$ cat config.mk
export PLATFORM = asap7
export DESIGN_NAME = nco_freq_meter_flat
export DESIGN_NICKNAME = d
export VERILOG_FILES = /design/src/rtl/nco_freq_meter_if.sv /design/src/rtl/nco_freq_meter.sv /design/src/flat_wrapper.sv
export SDC_FILE = /design/constraint.sdc
export NUM_CORES = 1
export LEC_CHECK = 0
export BUFFER_PORTS_ARGS = -buffer_cell BUFx2_ASAP7_75t_R
export CAP_MARGIN = 40
export CORE_ASPECT_RATIO = 1.75
export CORE_MARGIN = 1
export CORE_UTILIZATION = 56
export CORNER = BC
export CTS_CLUSTER_DIAMETER = 15
export CTS_CLUSTER_SIZE = 30
export DETAILED_ROUTE_END_ITERATION = 10
export GPL_TIMING_DRIVEN = 0
export PLACE_DENSITY = 0.8
export SLEW_MARGIN = 20
export SYNTH_ARGS = -nofsm -noshare
export SYNTH_HDL_FRONTEND = slang
export SYNTH_SLANG_ARGS = --single-unit
$ cat constraint.sdc
# times in ps, capacitances in fF
create_clock -name clk -period 240 [get_ports clk]
set_input_delay 36 -clock clk [delete_from_list [all_inputs] [get_ports clk]]
set_output_delay 36 -clock clk [all_outputs]
set_load 2 [all_outputs]
$ cat src/rtl/nco_freq_meter_if.sv
// Sample-stream and result bundle between a waveform source (master) and
// the nco_freq_meter (slave). Clock and reset stay outside the bundle.
interface nco_freq_meter_if;
    logic       enable;
    logic       sample_valid;
    logic [7:0] sample;
    logic [7:0] freq_est;
    logic       freq_valid;
    logic       no_signal;
    logic       locked;

    modport master (
        output enable, sample_valid, sample,
        input  freq_est, freq_valid, no_signal, locked
    );

    modport slave (
        input  enable, sample_valid, sample,
        output freq_est, freq_valid, no_signal, locked
    );
endinterface

$ cat src/rtl/nco_freq_meter.sv
// nco_freq_meter: recovers the phase increment of an 8-bit offset-binary
// sine stream. Rising midscale crossings (with hysteresis) bound a window
// of 2^PER_LOG2 periods; the sample count S over that window is turned into
// round(2^(8+PER_LOG2)/S) by a bit-serial restoring divider.
// Optional feature macro: NCO_FREQ_LOCK_EN (adds the 'locked' flag logic;
// without it 'locked' is tied low).
module nco_freq_meter #(
    parameter int HYST     = 8,
    parameter int PER_LOG2 = 2
) (
    input  logic            clk,
    input  logic            reset,
    nco_freq_meter_if.slave bus
);
    localparam int CNT_W = 10 + PER_LOG2;
    localparam int NUM_W = 10 + PER_LOG2;
    localparam int DC_W  = $clog2(NUM_W + 1);

    localparam logic [2:0] ST_IDLE    = 3'd0;
    localparam logic [2:0] ST_ARM     = 3'd1;
    localparam logic [2:0] ST_SYNC    = 3'd2;
    localparam logic [2:0] ST_MEASURE = 3'd3;
    localparam logic [2:0] ST_DIVIDE  = 3'd4;

    localparam logic [1:0] LVL_UNKNOWN = 2'd0;
    localparam logic [1:0] LVL_LOW     = 2'd1;
    localparam logic [1:0] LVL_HIGH    = 2'd2;

    localparam logic [8:0]          HI_TH    = 9'(128 + HYST);
    localparam logic [8:0]          LO_TH    = 9'(128 - HYST);
    // Timeout fires on the valid sample that would bring scnt to all-ones
    localparam logic [CNT_W-1:0]    SCNT_TMO = CNT_W'((1 << CNT_W) - 2);
    localparam logic [PER_LOG2:0]   NPER     = (PER_LOG2 + 1)'(1 << PER_LOG2);
    localparam logic [NUM_W-1:0]    NUM_BASE = NUM_W'(1 << (8 + PER_LOG2));
    localparam logic [NUM_W-1:0]    Q_MAX    = NUM_W'(255);
    localparam logic [DC_W-1:0]     DC_LAST  = DC_W'(NUM_W);

    logic [2:0]          state_r;
    logic [1:0]          level_r;
    logic [CNT_W-1:0]    scnt_r;
    logic [PER_LOG2:0]   ccnt_r;
    logic [CNT_W-1:0]    div_r;
    logic [CNT_W-1:0]    rem_r;
    logic [NUM_W-1:0]    quo_r;
    logic [DC_W-1:0]     div_cnt_r;
    logic [7:0]          freq_est_r;
    logic                freq_valid_r;
    logic                no_signal_r;

    logic [1:0]          level_nxt_s;
    logic                rise_s;
    logic                tmo_s;
    logic [CNT_W-1:0]    scnt_inc_s;
    logic [PER_LOG2:0]   ccnt_inc_s;
    logic [NUM_W-1:0]    num_load_s;
    logic [CNT_W:0]      rem_sh_s;
    logic [CNT_W-1:0]    rem_nxt_s;
    logic                q_bit_s;
    logic [7:0]          q_final_s;

    assign scnt_inc_s = scnt_r + CNT_W'(1);
    assign ccnt_inc_s = ccnt_r + (PER_LOG2 + 1)'(1);
    // Numerator carries +S/2 so the truncating divide rounds to nearest
    assign num_load_s = NUM_BASE + {1'b0, scnt_inc_s[CNT_W-1:1]};

    // Hysteresis level tracker, rising-crossing and timeout detection
    always_comb begin
        level_nxt_s = level_r;
        if (bus.sample_valid && (state_r != ST_IDLE)) begin
            if ({1'b0, bus.sample} >= HI_TH) begin
                level_nxt_s = LVL_HIGH;
            end else if ({1'b0, bus.sample} < LO_TH) begin
                level_nxt_s = LVL_LOW;
            end else begin
                level_nxt_s = level_r;
            end
        end else begin
            level_nxt_s = level_r;
        end
        rise_s = (level_r == LVL_LOW) && (level_nxt_s == LVL_HIGH);
        tmo_s  = 1'b0;
        if ((state_r == ST_ARM) || (state_r == ST_SYNC) || (state_r == ST_MEASURE)) begin
            // A crossing on the same sample takes priority over the timeout
            tmo_s = bus.sample_valid && !rise_s && (scnt_r >= SCNT_TMO);
        end else begin
            tmo_s = 1'b0;
        end
    end

    // One restoring-division step plus the saturating result clamp
    always_comb begin
        rem_sh_s = {rem_r, quo_r[NUM_W-1]};
        if (rem_sh_s >= {1'b0, div_r}) begin
            q_bit_s   = 1'b1;
            rem_nxt_s = CNT_W'(rem_sh_s - {1'b0, div_r});
        end else begin
            q_bit_s   = 1'b0;
            rem_nxt_s = rem_sh_s[CNT_W-1:0];
        end
        if (quo_r > Q_MAX) begin
            q_final_s = 8'hFF;
        end else begin
            q_final_s = quo_r[7:0];
        end
    end

    // Measurement FSM, counters, divider state and result registers
    always_ff @(posedge clk) begin
        if (reset) begin
            state_r      <= ST_IDLE;
            level_r      <= LVL_UNKNOWN;
            scnt_r       <= '0;
            ccnt_r       <= '0;
            div_r        <= '0;
            rem_r        <= '0;
            quo_r        <= '0;
            div_cnt_r    <= '0;
            freq_est_r   <= 8'h00;
            freq_valid_r <= 1'b0;
            no_signal_r  <= 1'b0;
        end else if (!bus.enable) begin
            state_r      <= ST_IDLE;
            level_r      <= LVL_UNKNOWN;
            scnt_r       <= '0;
            ccnt_r       <= '0;
            div_cnt_r    <= '0;
            freq_valid_r <= 1'b0;
            no_signal_r  <= 1'b0;
        end else begin
            freq_valid_r <= 1'b0;
            no_signal_r  <= 1'b0;
            level_r      <= level_nxt_s;
            if (tmo_s) begin
                freq_est_r   <= 8'h00;
                freq_valid_r <= 1'b1;
                no_signal_r  <= 1'b1;
                level_r      <= LVL_UNKNOWN;
                scnt_r       <= '0;
                ccnt_r       <= '0;
                state_r      <= ST_ARM;
            end else begin
                case (state_r)
                    ST_IDLE: begin
                        scnt_r  <= '0;
                        state_r <= ST_ARM;
                    end
                    ST_ARM: begin
                        if (bus.sample_valid) begin
                            scnt_r <= scnt_inc_s;
                            if (level_nxt_s != LVL_UNKNOWN) begin
                                state_r <= ST_SYNC;
                            end
                        end
                    end
                    ST_SYNC: begin
                        if (bus.sample_valid) begin
                            if (rise_s) begin
                                scnt_r  <= '0;
                                ccnt_r  <= '0;
                                state_r <= ST_MEASURE;
                            end else begin
                                scnt_r <= scnt_inc_s;
                            end
                        end
                    end
                    ST_MEASURE: begin
                        if (bus.sample_valid) begin
                            scnt_r <= scnt_inc_s;
                            if (rise_s) begin
                                if (ccnt_inc_s == NPER) begin
                                    div_r     <= scnt_inc_s;
                                    quo_r     <= num_load_s;
                                    rem_r     <= '0;
                                    div_cnt_r <= '0;
                                    state_r   <= ST_DIVIDE;
                                end else begin
                                    ccnt_r <= ccnt_inc_s;
                                end
                            end
                        end
                    end
                    ST_DIVIDE: begin
                        if (div_cnt_r != DC_LAST) begin
                            rem_r     <= rem_nxt_s;
                            quo_r     <= {quo_r[NUM_W-2:0], q_bit_s};
                            div_cnt_r <= div_cnt_r + DC_W'(1);
                        end else begin
                            freq_est_r   <= q_final_s;
                            freq_valid_r <= 1'b1;
                            scnt_r       <= '0;
                            state_r      <= ST_SYNC;
                        end
                    end
                    default: begin
                        state_r <= ST_IDLE;
                    end
                endcase
            end
        end
    end

    assign bus.freq_est   = freq_est_r;
    assign bus.freq_valid = freq_valid_r;
    assign bus.no_signal  = no_signal_r;

`ifdef NCO_FREQ_LOCK_EN
    logic [7:0] prev_q_r;
    logic       prev_ok_r;
    logic       locked_r;
    logic [7:0] q_diff_s;
    logic       div_done_s;

    // Result-complete strobe and distance to the previous result
    always_comb begin
        div_done_s = (state_r == ST_DIVIDE) && (div_cnt_r == DC_LAST);
        if (q_final_s >= prev_q_r) begin
            q_diff_s = q_final_s - prev_q_r;
        end else begin
            q_diff_s = prev_q_r - q_final_s;
        end
    end

    // Lock flag: two consecutive good results within one LSB of each other
    always_ff @(posedge clk) begin
        if (reset) begin
            prev_q_r  <= 8'h00;
            prev_ok_r <= 1'b0;
            locked_r  <= 1'b0;
        end else if (!bus.enable || tmo_s) begin
            prev_ok_r <= 1'b0;
            locked_r  <= 1'b0;
        end else if (div_done_s) begin
            prev_q_r  <= q_final_s;
            prev_ok_r <= 1'b1;
            locked_r  <= prev_ok_r && (q_diff_s <= 8'd1);
        end
    end

    assign bus.locked = locked_r;
`else
    assign bus.locked = 1'b0;
`endif

endmodule

$ cat src/flat_wrapper.sv
// flat-port wrapper written by rule: the top's interface ports become plain ports
module nco_freq_meter_flat 
#(
    parameter int HYST     = 8,
    parameter int PER_LOG2 = 2
)
  (clk, reset, bus_enable, bus_sample_valid, bus_sample, bus_freq_est, bus_freq_valid, bus_no_signal, bus_locked);
  nco_freq_meter_if bus_i ();
  input  logic clk;
  input  logic reset;
  input wire logic [$bits(bus_i.enable)-1:0] bus_enable;
  input wire logic [$bits(bus_i.sample_valid)-1:0] bus_sample_valid;
  input wire logic [$bits(bus_i.sample)-1:0] bus_sample;
  output wire logic [$bits(bus_i.freq_est)-1:0] bus_freq_est;
  output wire logic [$bits(bus_i.freq_valid)-1:0] bus_freq_valid;
  output wire logic [$bits(bus_i.no_signal)-1:0] bus_no_signal;
  output wire logic [$bits(bus_i.locked)-1:0] bus_locked;
  assign bus_i.enable = bus_enable;
  assign bus_i.sample_valid = bus_sample_valid;
  assign bus_i.sample = bus_sample;
  assign bus_freq_est = bus_i.freq_est;
  assign bus_freq_valid = bus_i.freq_valid;
  assign bus_no_signal = bus_i.no_signal;
  assign bus_locked = bus_i.locked;
  nco_freq_meter #(.HYST(HYST), .PER_LOG2(PER_LOG2)) u_core (.clk(clk), .reset(reset), .bus(bus_i));
endmodule
==> metrics.log <==
INFO  metric place.detailed.hpwl = 919.9 µm
INFO  metric timing.setup.critical_path_class = register to register
INFO  metric fmax = 4146 MHz
INFO  metric power.clock.fraction = 0.378
INFO  metric violations = negative setup slack
INFO  metric dr_total_vias = 4,611
INFO  metric post_synthesis_area_per_instance = 0.1266 µm²
INFO  metric fin_crit = 241.2 ps
INFO  metric timing.max_slew.rel_slack = 0.8331
INFO  metric power.net_switching = 0.2228 mW
INFO  metric power.static_leakage = 53.68 nW
INFO  metric initial_utilization = 0.5689
INFO  metric async_reset_ff_frac = 0
INFO  metric start_kind = register
INFO  metric track_usage = 0.09657
INFO  metric cp.arrival = 281 ps
INFO  metric yosys.cell_types.count = 41
INFO  metric routability_cong = 0.5825
INFO  metric ratio_of_cells_with_drive_above_1_in_the_final_layout = 0.4468
INFO  metric report.final.slew_viol_count = 0
INFO  metric ys_ff_latch = 70
INFO  metric grt_first_pass_wirelength = 1.941 mm
INFO  metric power.share.switching = 0.2688
INFO  metric tritoncts_buffer_count = 9
INFO  metric placement.cell_area = 66.51 µm²
INFO  metric fillers = 565
INFO  metric io_pins = 23
INFO  metric layout_commonest_cell = DFFHQNx1_ASAP7_75t_R
INFO  metric h_tree_levels = 3
INFO  metric cap_violations = 0
INFO  metric cts.sink_count = 70
INFO  metric die_area = 158.8 µm²
INFO  metric final_hold_viol_count = 0
INFO  metric globalRouteOverflowTotal = 0
INFO  metric power = 0.8287 mW
INFO  metric worst_ep_required_time = 280 ps
INFO  metric dr.first_iter.drc_count = 85
INFO  metric numPortBuffers = 17
INFO  metric critical-path-max-stage-delay = 41 ps
INFO  metric place_inst = 610
INFO  metric tightest_slew = 53.42 ps
INFO  metric dp_worst_setup_slack = -36.22 ps
INFO  metric syn2layout_area_growth = 16.04%
INFO  metric pwr_density_cell = 11,490 nW/µm²
INFO  metric cts.root.buffer_cell = BUFx4_ASAP7_75t_R
INFO  metric mostFrequentLayoutCells = DFFHQNx1_ASAP7_75t_R, INVx1_ASAP7_75t_R, BUFx3_ASAP7_75t_R, NAND2x1_ASAP7_75t_R, AND2x2_ASAP7_75t_R
INFO  metric drt-pass1-iter-count = 4
INFO  metric cts_tree = built
INFO  metric num_rows = 51
INFO  metric die_height = 15.94 µm
INFO  metric holdCritPathClass = primary input to register
INFO  metric comb_power_share = 0.090
INFO  metric worst_skew_pair.late_latency = 48 ps
INFO  metric synth.net_count = 504
INFO  metric netlist_area = 62.18 µm²
INFO  metric sequential_cell_area = 20.47 µm²
INFO  metric area_taken_by_multi_input_logic_gates = 37.75 µm²
INFO  metric postRouteWirelength = 1.217 mm
INFO  metric critPathCaptureType = register
INFO  metric wl_per_cell = 1.827 µm
INFO  metric grt_max_degree = 14
INFO  metric sequentialPowerShare = 0.531
INFO  metric post_layout_nonfiller_instances = 666
INFO  metric power_report.internal_total = 0.6059 mW
INFO  metric outcome = finished with violations
INFO  metric drtAntennaViolNets = 0
INFO  metric setup_repair_after_global_routing_missed_its_margin = yes
INFO  metric antenna_cells_inserted = 0
INFO  metric clkTransAtPathRegs = 19 ps
INFO  metric netlist_instances = 491
INFO  metric drc = 0
INFO  metric drt-vias-per-instance = 6.923
INFO  metric post-route-worst-setup-slack = -1.190 ps
INFO  metric setup_violations = 1
INFO  metric cts_max_path_buffers = 2
INFO  metric fp.dieW = 9.965 µm
INFO  metric layout_worst_path_cycle_share = 1.005
INFO  metric critPathMaxFanout = 4
INFO  metric worst_skew = 3.676 ps
INFO  metric ys.flop_type = DFFHQNx1_ASAP7_75t_R
INFO  metric final_design_area_no_fill = 72.16 µm²
INFO  metric critical_path.slowest_cell = DFFHQNx1_ASAP7_75t_R
INFO  metric synth-warning-count = 1
INFO  metric path_cells = INVx1 > AND2x2 > FAx1 > MAJx2 > MAJx2 > AO21x2 > AND4x1 > OR3x1 > AND5x1 > OR2x2
INFO  metric critical_path.most_common_cell = MAJx2_ASAP7_75t_R
INFO  metric placeableCoreArea = 109.3 µm²
INFO  metric number_of_global_route_vias_before_repair = 4,398
INFO  metric synth-seq-area-share = 0.3283
INFO  metric design.final.nets = 572
INFO  metric vdd_drop_max = 2.780 mV
-- per-stage QoR --
stage | setup TNS, ps | util | hold slack [ps]
after floorplan | -5.041 | - | 34.02
after global placement | -429.5 | 0.6085 | 34.73
after detailed placement | -488.8 | 0.6085 | 35.02
after CTS | -0.9739 | 0.6528 | 3.279
after global routing | -8.684 | 0.6601 | 2.827
final | -1.190 | 0.6601 | 4.220
-- critical path: cells and delay by family (launching register included) --
| family | cells | cell delay (ps) |
|---|---|---|
| buf+inv | 1 | 9 |
| compound gates | 1 | 19 |
| fa+ha+maj | 3 | 64 |
| simple gates | 5 | 99 |
| flops | 1 | 41 |
-- cell families (layout without fill, tap and decap cells) --
kind of cell / after synthesis / count (layout) / synth area share
compound gates: 143 / 143 / 0.2668
xor+xnor: 27 / 27 / 0.06964
fa+ha+maj: 6 / 6 / 0.01383
buf+inv: 76 / 149 / 0.06917
flops: 70 / 70 / 0.3283
other cells: 1 / 1 / 0.0007034
simple gates: 168 / 168 / 0.2516
-- state kept, by name, summed over array words and instances, names as in the netlist --
register,count
u_core.div_r,12
u_core.level_r,2
u_core.bus.no_signal,1
u_core.bus.freq_valid,1
u_core.div_cnt_r,4
u_core.state_r,3
u_core.scnt_r,12
u_core.quo_r,12
u_core.rem_r,12
u_core.bus.freq_est,8
u_core.ccnt_r,3
-- worst paths after layout --
kind,from,endpoint,slack (ps),depth (start not counted)
setup reg to reg,u_core.div_r[0],u_core.rem_r[10],-1,10
hold / removal,reset,u_core.quo_r[3],4,2
hold reg to reg,u_core.bus.freq_est[7],u_core.bus.freq_est[7],35,1
setup / recovery,u_core.div_r[0],u_core.rem_r[10],-1,10
-- repair_timing --
action                     4_1_cts  5_1_grt
setup buffers                   33       10
hold buffers                     0        0
gates resized for setup         10       10
setup endpoints to repair       31       21
pin swaps                        8        9
-- layout make-up --
class / count / share of cell area
buffer: 22 / 0.02627
clock buffer: 10 / 0.01596
clock inverter: 6 / 0.007476
inverter: 51 / 0.03152
multi-input combinational: 344 / 0.5231
sequential: 70 / 0.2837
tap: 102 / 0.04122
tie: 1 / 0.0006062
timing repair buffer: 60 / 0.07012
-- cell usage after synthesis (2+ instances only) --
master | n | area, µm²
INVx1_ASAP7_75t_R | 50 | 2.187
AO21x1_ASAP7_75t_R | 34 | 2.974
AND5x1_ASAP7_75t_R | 3 | 0.3499
OAI21x1_ASAP7_75t_R | 17 | 1.983
OA21x2_ASAP7_75t_R | 11 | 1.123
XOR2x2_ASAP7_75t_R | 9 | 1.443
AO32x1_ASAP7_75t_R | 13 | 1.516
OR3x1_ASAP7_75t_R | 19 | 1.662
AO22x1_ASAP7_75t_R | 2 | 0.2624
NOR2x1_ASAP7_75t_R | 17 | 1.487
AOI211x1_ASAP7_75t_R | 11 | 1.925
AND3x1_ASAP7_75t_R | 11 | 0.9623
OR5x1_ASAP7_75t_R | 2 | 0.2333
OA211x2_ASAP7_75t_R | 33 | 3.849
BUFx2_ASAP7_75t_R | 21 | 1.531
OR2x2_ASAP7_75t_R | 14 | 1.225
AND2x2_ASAP7_75t_R | 39 | 3.412
AO221x1_ASAP7_75t_R | 2 | 0.2916
XNOR2x2_ASAP7_75t_R | 18 | 2.887
BUFx6f_ASAP7_75t_R | 3 | 0.4374
NAND2x1_ASAP7_75t_R | 44 | 3.849
MAJx2_ASAP7_75t_R | 5 | 0.6561
AND4x1_ASAP7_75t_R | 4 | 0.4082
DFFHQNx1_ASAP7_75t_R | 70 | 20.41
OAI22x1_ASAP7_75t_R | 3 | 0.4374
OA22x2_ASAP7_75t_R | 2 | 0.2916
AOI21x1_ASAP7_75t_R | 12 | 1.400
OR4x1_ASAP7_75t_R | 9 | 0.9185
-- power by group through the flow --
stage | sequential, mW | clock (mW) | combinational [mW]
2_1_floorplan | 0.457 | 0 | 0.0579
3_3_place_gp | 0.457 | 0 | 0.0674
3_5_place_dp | 0.457 | 0 | 0.0681
4_1_cts | 0.440 | 0.315 | 0.0721
5_1_grt | 0.440 | 0.329 | 0.0776
6_report | 0.440 | 0.314 | 0.0748
-- routing by layer --
| layer | up-vias | global-route usage | wire (µm) |
|---|---|---|---|
| M1 | 1844 | - | - |
| M2 | 2485 | 0.1600 | 366 |
| M3 | 235 | 0.2447 | 729 |
| M4 | 47 | 0.01852 | 72 |
| M5 | 0 | 0.03594 | 49 |
| M6 | 0 | 0 | 0 |
| M7 | - | 0 | 0 |
Note: power is estimated with default switching activity, not from simulation.
